**src/rtl/demux1to3_buf.sv**
```systemverilog
// demux1to3_buf: registered 1-to-3 steering stage.
// One input word per cycle (valid/ready) is steered by a 2-bit select into one
// of three one-entry output buffers. Each channel drains independently, so a
// stalled consumer only blocks words addressed to its own channel. Select
// value 3 is illegal: the word is consumed, dropped, and sel_err pulses for one cycle.
// Optional feature macro: DEMUX_SEL_ERR_CNT_EN adds a saturating 16-bit
// err_count output that counts dropped illegal-select words.
module demux1to3_buf #(
  parameter int WORD_LENGTH = 32
) (
  input  logic                   clk,
  input  logic                   reset,
  input  logic                   in_valid,
  output logic                   in_ready,
  input  logic [1:0]             sel,
  input  logic [WORD_LENGTH-1:0] Data_In,
  output logic                   out_valid_0,
  output logic                   out_valid_1,
  output logic                   out_valid_2,
  input  logic                   out_ready_0,
  input  logic                   out_ready_1,
  input  logic                   out_ready_2,
  output logic [WORD_LENGTH-1:0] Data_0,
  output logic [WORD_LENGTH-1:0] Data_1,
  output logic [WORD_LENGTH-1:0] Data_2,
  output logic                   sel_err
`ifdef DEMUX_SEL_ERR_CNT_EN
  ,
  output logic [15:0]            err_count
`endif
);

  typedef enum logic {
    EMPTY = 1'b0,
    FULL  = 1'b1
  } buf_state_t;

  buf_state_t             state_p0 [3];
  buf_state_t             state_d  [3];
  logic [WORD_LENGTH-1:0] data_p0  [3];
  logic [2:0]             out_ready_v;
  logic [2:0]             fill;
  logic [2:0]             drain;
  logic                   accept;
  logic                   illegal;
  logic                   sel_err_p0;

  assign out_ready_v = {out_ready_2, out_ready_1, out_ready_0};

  // Ready for the addressed channel, transfer decode and per-channel next state.
  always_comb begin
    in_ready = 1'b1;
    fill     = 3'b000;
    drain    = 3'b000;
    for (int k = 0; k < 3; k++) begin
      state_d[k] = state_p0[k];
    end
    // A full buffer can take a new word only when its old word leaves this edge.
    case (sel)
      2'd0:    in_ready = (state_p0[0] == EMPTY) || out_ready_v[0];
      2'd1:    in_ready = (state_p0[1] == EMPTY) || out_ready_v[1];
      2'd2:    in_ready = (state_p0[2] == EMPTY) || out_ready_v[2];
      default: in_ready = 1'b1;
    endcase
    accept  = in_valid && in_ready;
    illegal = accept && (sel == 2'd3);
    for (int k = 0; k < 3; k++) begin
      fill[k]  = accept && (sel == 2'(k));
      drain[k] = (state_p0[k] == FULL) && out_ready_v[k];
      // A fill wins over a same-edge drain: the buffer stays FULL with the new word.
      if (fill[k]) begin
        state_d[k] = FULL;
      end else if (drain[k]) begin
        state_d[k] = EMPTY;
      end
    end
  end

  // Channel buffer state registers.
  always_ff @(posedge clk) begin
    for (int k = 0; k < 3; k++) begin
      if (!reset) begin
        state_p0[k] <= EMPTY;
      end else begin
        state_p0[k] <= state_d[k];
      end
    end
  end

  // Channel data registers: load only on a fill, otherwise hold the last word.
  always_ff @(posedge clk) begin
    for (int k = 0; k < 3; k++) begin
      if (!reset) begin
        data_p0[k] <= '0;
      end else if (fill[k]) begin
        data_p0[k] <= Data_In;
      end
    end
  end

  // One-cycle pulse after an illegal-select word is consumed.
  always_ff @(posedge clk) begin
    if (!reset) begin
      sel_err_p0 <= 1'b0;
    end else begin
      sel_err_p0 <= illegal;
    end
  end

`ifdef DEMUX_SEL_ERR_CNT_EN
  logic [15:0] err_cnt_p0;

  function automatic logic [15:0] sat_inc16(input logic [15:0] v);
    return (v == 16'hFFFF) ? v : v + 16'd1;
  endfunction

  // Saturating count of dropped illegal-select words.
  always_ff @(posedge clk) begin
    if (!reset) begin
      err_cnt_p0 <= '0;
    end else if (illegal) begin
      err_cnt_p0 <= sat_inc16(err_cnt_p0);
    end
  end

  assign err_count = err_cnt_p0;
`endif

  assign out_valid_0 = (state_p0[0] == FULL);
  assign out_valid_1 = (state_p0[1] == FULL);
  assign out_valid_2 = (state_p0[2] == FULL);
  assign Data_0      = data_p0[0];
  assign Data_1      = data_p0[1];
  assign Data_2      = data_p0[2];
  assign sel_err     = sel_err_p0;

endmodule

```
**config.mk**
```make
export PLATFORM = asap7
export DESIGN_NAME = demux1to3_buf
export DESIGN_NICKNAME = d
export VERILOG_FILES = /design/src/rtl/demux1to3_buf.sv
export SDC_FILE = /design/constraint.sdc
export NUM_CORES = 1
export LEC_CHECK = 0
export BUFFER_PORTS_ARGS = -buffer_cell BUFx2_ASAP7_75t_R
export CAP_MARGIN = 30
export CORE_ASPECT_RATIO = 1.5
export CORE_MARGIN = 1
export CORE_UTILIZATION = 50
export CORNER = TC
export DETAILED_ROUTE_END_ITERATION = 12
export HOLD_SLACK_MARGIN = 8.0
export PLACE_DENSITY = 0.88
export SYNTH_ARGS = -nofsm -noshare
export SYNTH_HDL_FRONTEND = slang
export SYNTH_SLANG_ARGS = --single-unit
```
**constraint.sdc**
```tcl
# times in ps, capacitances in fF
create_clock -name clk -period 280 [get_ports clk]
set_clock_uncertainty 15 [all_clocks]
set_input_delay 56 -clock clk [delete_from_list [all_inputs] [get_ports clk]]
set_output_delay 56 -clock clk [all_outputs]
set_load 2 [all_outputs]
```
==> impl_metrics.yaml, run 1 <==
status:
  outcome: "finished, violations left"
  violations: "setup timing"
yosys:
  yosys.area.top_type_share: 0.585
  synth_area_leaders: "DFFHQNx1 58%, AO32x1 22%, INVx1 8.8%, BUFx2 2.3%, BUFx6f 1.8%"
  syn_inst: 347
  synth_cell_types: 21
  synthFlopType: "DFFHQNx1"
  yosysSeqAreaShare: 0.585
  syn_area_um2: 49.9
  syn_nets: 387
  yosysTopAreaCell: "DFFHQNx1"
  async_reset_ff_frac: 0
  synthTopCellsByCount: "100 x DFFHQNx1, 100 x INVx1, 95 x AO32x1, 16 x BUFx2, 7 x BUFx3"
  ys_ff_latch: 100
  yosysWarningCount: 1
  avgSynthCellArea_um2: 0.144
worst_setup_path:
  worst_setup_path_end_kind: "primary output"
  critPathLaunchType: "register"
  required_ps: 209
  arrival_ps: 227
  path_class: "register to primary output"
  crit_slowest_cell: "DFFHQNx1"
  max_stage_delay_ps: 57
  cp_cell_sequence: "OR2x2 -> AND2x2 -> AO221x1 -> BUFx3"
  critPathMaxFanout: 2
die:
  rows: 45
  die_area_um2: 144
  core_area_um2: 98.4
  die_height_um: 14.2
  ios: 141
  initial_core_util: 0.507
  die_w_um: 10.2
sta:
  max-slew-margin-rel: 0.527
  fmaxAchievable_mhz: 3350
  hold_viol_final: 0
  worst_slack_ps: -18.3
  rsz0062_at_grt: "true"
  fin_crit_ps: 298
  period_share: 1.07
  worst_slew_pin_slew_ps: 151
  slew_violations: 0
  setup_viol: 1
place:
  io_buffers: 140
  gp_congestion: 0.547
  hpwl_um: 861
  numPlacedInstances: 559
cts:
  clk_pin_slew_ps: 29
  clockRootBuffer: "BUFx4"
  cts_tree: "built"
  clock_sinks: 100
  htree_levels: 3
  numCtsBuffers: 9
  cts.path.max_buffers: 2
  clk_latency_ps: 66
power:
  p_int_uw: 648
  power_switching_uw: 189
  p_per_area_nw_per_um2: 12600
  combPwrFrac: 0.108
  clkPwrFrac: 0.361
  pwr-share-seq: 0.531
  ir_worst_vdd_v: 0.00425
  p_leak_nw: 61.8
  p_sw_frac: 0.226
  power_uw: 837
route:
  num_vias: 4232
  wl_um: 1250
  ant_nets: 0
  wl_per_cell_um: 2.02
  via_per_inst: 6.87
  dr.pass1.iters: 4
  initialDrtViolationCount: 149
  drcViolationCount: 0
finish:
  nFillCells: 444
  fin_nets: 561
  stdcell_count: 616
  area_growth_pct: 33.4
  drive_gt1_frac: 0.416
  antenna_cells: 0
run:
  drv_cap: 0
hold_path:
  hold_class: "primary input to register"
global_routing:
  overflow: 0
  grt_pass1_wl_um: 1900
  grt_pass1_vias: 4126
  grtUsageTotal: 0.105
  grt_max_degree: 74
-- repair_timing --
action / 4_1_cts / 5_1_grt
endpoints found under the setup margin: 1 / 1
hold buffers: 37 / 2
pin swaps: 1 / 1
endpoints found under the hold margin: 100 / 2
resized for setup: 1 / 0
setup buffers: 1 / 1
-- cell type report --
type | instances | area [µm²] | share of cell area
Clock buffer | 16 | 2.42 | 0.0364
Inverter | 103 | 4.55 | 0.0684
Multi-Input combinational cell | 115 | 13.5 | 0.203
Sequential cell | 100 | 29.2 | 0.438
Tap cell | 90 | 2.62 | 0.0395
Timing Repair Buffer | 192 | 14.3 | 0.214
-- routing by layer --
metal  global-route usage  wire, µm  vias to the layer above
M7                      0         0                        -
M6                      0         0                        0
M5                 0.0556        95                        0
M4                 0.0410       140                      123
M3                  0.236       670                      400
M2                  0.178       339                     2137
M1                      -         -                     1572
-- sequential cells by signal, indices dropped and copies added (netlist names) --
name / count
state_p0: 3
data_p0: 96
sel_err: 1
-- power groups by stage --
stage,logic (mW),registers [mW],clock network [mW]
final,0.0901,0.445,0.302
after global routing,0.0936,0.445,0.315
after CTS,0.0888,0.445,0.302
after detailed placement,0.0793,0.463,0
after global placement,0.0779,0.463,0
after floorplan,0.0470,0.463,0
-- cell usage in the layout, fill, tap and decap left out, drive strengths merged --
master / netlist / layout
AND2: 1 / 1
AND3: 1 / 1
AND4: 1 / 1
AND5: 2 / 2
AO21: 3 / 3
AO221: 1 / 1
AO32: 96 / 96
BUF: 29 / 208
DFFHQN: 100 / 100
INV: 103 / 103
NOR2: 4 / 4
OA211: 1 / 1
OR2: 1 / 1
OR3: 1 / 1
OR4: 3 / 3
-- logic make-up after synthesis --
kind of cell	synth area share
flops	0.585
compound gates	0.235
buf+inv	0.144
simple gates	0.0354
-- worst paths after layout --
check	startpoint	to	slack, ps	cells after the start
worst min register to register	data_p0[0][13]	data_p0[0][13]	52	2
worst min-delay path	Data_In[19]	data_p0[2][19]	12	3
worst max-delay path	state_p0[0]	in_ready	-18	4
worst max register to register	state_p0[1]	data_p0[1][0]	27	3
-- through the flow --
| stage | utilization | setup WS [ps] | area (µm²) | setup TNS, ps | hold WS [ps] |
|---|---|---|---|---|---|
| 3_3_place_gp | 0.620 | 26.0 | 61.1 | 0 | 51.6 |
| 2_1_floorplan | - | 55.2 | 49.9 | 0 | 43.8 |
| 3_5_place_dp | 0.620 | 23.2 | 61.1 | 0 | 52.0 |
| 5_1_grt | 0.676 | -25.3 | 66.5 | -25.3 | 7.96 |
| 4_1_cts | 0.673 | -18.2 | 66.3 | -18.2 | 10.5 |
| 6_report | 0.676 | -18.3 | 66.5 | -18.3 | 11.6 |
-- critical path: cells and delay by family (launching register included) --
| kind | cells | cell delay, ps |
|---|---|---|
| AO/OA/AOI/OAI | 1 | 33 |
| flip-flops | 1 | 57 |
| buffers and inverters | 1 | 22 |
| AND/OR/NAND/NOR | 2 | 48 |
Power figures use the tool's default switching activity.
==> run 2: changes to the inputs <==
- CORE_UTILIZATION: 50 -> 54
- PLACE_DENSITY: 0.88 -> 0.94
- clock period: 280 -> 385 ps (I/O delays scaled with it)
==> impl_metrics.yaml, run 2 (synthesis gave the netlist of run 1 again) <==
finish:
  drive_gt1_frac: 0.363
  stdcell_count: 568
  final_cell_mix: "141 x BUFx2, 100 x INVx1, 100 x DFFHQNx1"
  regMostFlops: "data_p0"
  regArea_um2: 29.2
  area_growth_pct: 25.9
  fin_nets: 517
  largest_register_ff_count: 96
  nFillCells: 420
  antenna_cells: 0
  multi_input_area_um2: 13.5
  final_common_cell: "BUFx2"
worst_setup_path:
  rrSetupSlack_ps: 124
  arrival_ps: 239
  critPathMaxFanout: 3
  crit_family: "flip-flops"
  crit_slowest_cell: "DFFHQNx1"
  timing.rr.start: "state_p0[0]"
  reg2reg_to: "data_p0[0][6]"
  critPathLaunchType: "register"
  path_class: "register to primary output"
  crit_buf_inv: 1
  worst_setup_path_end_kind: "primary output"
  cp_cell_sequence: "OR2x2 -> AND2x2 -> AO221x1 -> BUFx2"
  required_ps: 293
  reg2regPathDepth: 3
  max_stage_delay_ps: 67
route:
  num_vias: 3921
  wl_um: 1130
  initialDrtViolationCount: 122
  wl_per_cell_um: 1.99
  via_per_inst: 6.90
  drcViolationCount: 0
  ant_nets: 0
  dr.pass1.iters: 4
hold_path:
  hold_class: "primary input to register"
  min_path_cells: 2
  min_from: "Data_In[24]"
  min_to: "data_p0[2][24]"
place:
  hpwl_um: 838
  dp_slack_ps: 97.3
  numPlacedInstances: 552
  io_buffers: 140
  gp_congestion: 0.557
power:
  ir_worst_vdd_v: 0.00362
  p_per_area_nw_per_um2: 9250
  p_leak_nw: 57.5
  power_uw: 580
die:
  die_w_um: 9.85
  die_area_um2: 136
  core_area_um2: 90.3
  initial_core_util: 0.552
  die_height_um: 13.8
  rows: 43
  ios: 141
status:
  outcome: "finished, final reports clean"
cts:
  cts.path.max_buffers: 2
  numCtsBuffers: 9
  clockRootBuffer: "BUFx4"
  post-cts-setup-buffers: 0
  cts_hold_buf: 0
  clock_sinks: 100
  clk_latency_ps: 66
  cts_resized: 0
  cts_tree: "built"
  clk_pin_slew_ps: 29
  htree_levels: 3
sta:
  tns_ps: 0
  worst_slew_pin_slew_ps: 127
  worst_slack_ps: 54.2
  hold_viol_final: 0
  rsz0062_at_grt: "false"
  max-slew-margin-rel: 0.602
  period_share: 0.859
  slew_violations: 0
  fin_crit_ps: 331
  setup_viol: 0
  fmaxAchievable_mhz: 3020
global_routing:
  grt_pass1_wl_um: 1790
  overflow: 0
  grt_max_degree: 65
  grtUsageTotal: 0.103
  grt_pass1_vias: 3779
run:
  drv_cap: 0
run 2: cell types whose count changed in the layout (fill, tap and decap cells not counted), sizes merged:
cell,change
BUF,-45
INV,+1
run 2: worst max-delay path by stage:
stage / slack, ps / cells after the start / end / startpoint
3_3_place_gp: 103 / 5 / in_ready / out_ready_0
6_report: 54 / 4 / in_ready / state_p0[0]
4_1_cts: 54 / 4 / in_ready / state_p0[0]
2_1_floorplan: 140 / 3 / in_ready / out_ready_0
3_5_place_dp: 97 / 4 / data_p0[2][11] / sel[0]
5_1_grt: 46 / 4 / in_ready / state_p0[0]
run 2: worst reg2reg max path: cells and delay by family (launching register included):
kind / cells / stage delay [ps]
and+or+nand+nor: 2 / 116
DFF: 1 / 68
AOI/OAI and AO/OA: 1 / 49
run 2: final cells by class:
type / count / share of cell area
inverters: 103 / 0.0725
clock inverters: 1 / 0.00116
flip-flops and latches: 100 / 0.465
repair buffers: 148 / 0.174
multi-input cells: 115 / 0.215
well taps: 86 / 0.0400
clock buffers: 15 / 0.0330
run 2: per-layer routing:
| layer | vias up | global-route usage | wire (µm) |
|---|---|---|---|
| M1 | 1484 | - | - |
| M2 | 1975 | 0.188 | 340 |
| M7 | - | 0 | 0 |
| M3 | 363 | 0.223 | 594 |
| M6 | 0 | 0 | 0 |
| M5 | 0 | 0.0469 | 73 |
| M4 | 99 | 0.0402 | 123 |
run 2: stage by stage:
stage                     area (µm²)  hold WS [ps]   util
after floorplan                 49.9          59.3      -
after global placement          60.6          51.4  0.672
after detailed placement        60.6          52.1  0.672
after CTS                       62.8          14.0  0.695
after global routing            62.8          10.7  0.695
final                           62.8          15.2  0.695
run 2: where the power goes:
part / internal, mW / total (mW) / switching (mW) / leakage, nW
combinational: 0.0243 / 0.0573 / 0.0330 / 32.5
sequential: 0.320 / 0.323 / 0.00328 / 22.1
clock: 0.103 / 0.200 / 0.0971 / 2.82
total: 0.447 / 0.580 / 0.133 / 57.5
==> run 3: changes to the inputs <==
- ABC_AREA: unset -> 1
- CORE_UTILIZATION: 54 -> 57
- PLACE_DENSITY: 0.94 -> 0.92
==> impl_metrics.yaml, run 3 <==
finish:
  final_common_cell: "BUFx2"
  antenna_cells: 0
  drive_gt1_frac: 0.437
  utilization: 0.670
  post-route-cell-area_um2: 92.7
  area_growth_pct: 15.3
  final_cell_mix: "139 x BUFx2, 137 x INVx1, 124 x NAND2x2"
  regMostFlops: "data_p0"
  largest_register_ff_count: 96
  fin_nets: 726
yosys:
  syn_nets: 593
  yosysTopAreaCell: "DFFHQNx1"
  synth_area_leaders: "DFFHQNx1 36%, NAND2x2 22%, NAND3x1 19%, INVx1 7.5%, OAI21x1 5.2%"
  synthTopCellsByCount: "137 x INVx1, 124 x NAND2x2, 100 x DFFHQNx1, 96 x NAND3x1, 36 x OAI21x1"
  yosys.area.top_type_share: 0.363
  avgSynthCellArea_um2: 0.145
  async_reset_ff_frac: 0
  syn_inst: 553
  yosysSeqAreaShare: 0.363
  yosysWarningCount: 1
  ys_ff_latch: 100
  synth_cell_types: 22
  yosysMostFrequentCell: "INVx1"
  syn_area_um2: 80.4
  synthFlopType: "DFFHQNx1"
sta:
  hold_slack_ps: 17.1
  slew_violations: 0
  tns_ps: 0
  rsz0062_at_grt: "false"
  max-slew-margin-rel: 0.408
  hold_viol_final: 0
  fin_crit_ps: 322
  worst_slew_pin_slew_ps: 190
  setup_viol: 0
  period_share: 0.835
  fmaxAchievable_mhz: 3110
worst_setup_path:
  cp_cell_sequence: "NOR2x1 -> INVx1 -> AOI21x1 -> NAND2x2 -> BUFx2"
  required_ps: 293
  max_stage_delay_ps: 60
  timing.rr.start: "state_p0[0]"
  worst-path-stages: 5
  arrival_ps: 230
  path_class: "register to primary output"
  critPathMaxFanout: 3
  reg2regPathDepth: 8
  critPathLaunchType: "register"
  crit_buf_inv: 2
  worst_setup_path_end_kind: "primary output"
  rrSetupSlack_ps: 96
  crit_family: "flip-flops"
  crit_slowest_cell: "DFFHQNx1"
  reg2reg_to: "data_p0[1][30]"
  setup.worst_path.end: "in_ready"
  critPathLaunch: "state_p0[0]"
place:
  gp_congestion: 0.555
  io_buffers: 140
  hpwl_um: 1150
  place_area_um2: 90.6
cts:
  cts_tree: "built"
  numCtsBuffers: 9
  htree_levels: 3
  cts_hold_buf: 0
  clk_latency_ps: 65
  clock_sinks: 100
  cts.path.max_buffers: 2
  clk_pin_slew_ps: 31
  clockRootBuffer: "BUFx4"
  post-cts-setup-buffers: 0
  cts_resized: 0
die:
  rows: 53
  die_area_um2: 193
  die_height_um: 16.5
  ios: 141
  core_area_um2: 138
  initial_core_util: 0.581
  die_w_um: 11.7
run:
  drv_cap: 0
power:
  ir_worst_vdd_v: 0.00247
  p_leak_nw: 85.6
  p_per_area_nw_per_um2: 6760
route:
  via_per_inst: 5.87
  wl_per_cell_um: 1.81
  wl_um: 1440
  drcViolationCount: 0
  num_vias: 4675
  initialDrtViolationCount: 60
  dr.pass1.iters: 4
  ant_nets: 0
hold_path:
  hold_class: "primary input to register"
global_routing:
  overflow: 0
  grt_max_degree: 62
  grtUsageTotal: 0.0935
  grt_pass1_wl_um: 2350
  grt_pass1_vias: 4947
status:
  outcome: "finished, final reports clean"
==> run 3: cell types whose count changed after synthesis, moves of 10 or more <==
cell and change:
NAND2x2 +124, BUFx2 -10, OAI21x1 +36, NAND3x1 +96, NAND2x1 +10, AO32x1 -95
INVx1 +37
==> run 3: worst reg2reg max path, stage by stage (launching register included) <==
cell      delay [ps]
DFFHQNx1          60
NOR2x1            24
INVx1             15
AOI21x1           23
AOI21x1           19
AOI21x1           21
BUFx6f            52
NAND2x2           33
NAND2x2           16
==> run 3: metal layers <==
metal	up-vias	GRT usage	wire, µm
M3	240	0.214	800
M5	2	0.0376	79
M1	1899	-	-
M6	0	0	0
M2	2443	0.162	431
M4	91	0.0369	128
M7	-	0	0
==> run 3: layout make-up <==
| type | instances | area (µm²) |
|---|---|---|
| Tap cell | 106 | 3.09 |
| Clock inverter | 3 | 0.277 |
| Inverter | 139 | 6.11 |
| Fill cell | 642 | 45.6 |
| Clock buffer | 13 | 1.79 |
| Sequential cell | 100 | 29.2 |
| Timing Repair Buffer | 153 | 11.8 |
| Multi-Input combinational cell | 283 | 40.4 |
==> run 3: kinds of logic (layout without fill, tap and decap cells) <==
group	count (synthesis)	in the layout	synth area share
compound gates	42	42	0.0606
flops	100	100	0.363
simple gates	241	241	0.442
buf+inv	170	308	0.135
==> run 3: per-stage QoR <==
stage	power, mW	instances	setup slack [ps]
2_1_floorplan	0.418	553	85.9
3_3_place_gp	0.440	781	55.9
3_5_place_dp	0.442	781	51.8
4_1_cts	0.629	797	60.7
5_1_grt	0.640	797	51.5
6_report	0.626	797	63.3
==> run 3: how the worst min path moves through the flow <==
stage              startpoint              to  slack (ps)  cells after the start
6_report           Data_In[0]   data_p0[2][0]          17                      3
5_1_grt              in_valid         sel_err          15                      2
4_1_cts           Data_In[24]  data_p0[2][24]          15                      3
3_5_place_dp   data_p0[1][24]  data_p0[1][24]          54                      3
3_3_place_gp    data_p0[0][1]   data_p0[0][1]          53                      3
2_1_floorplan     state_p0[2]     state_p0[2]          59                      2
==> run 3: power breakdown <==
| group | internal, mW | switching, mW |
|---|---|---|
| Combinational | 0.0325 | 0.0725 |
| Clock | 0.0927 | 0.105 |
| Sequential | 0.320 | 0.00312 |
| Total | 0.445 | 0.181 |
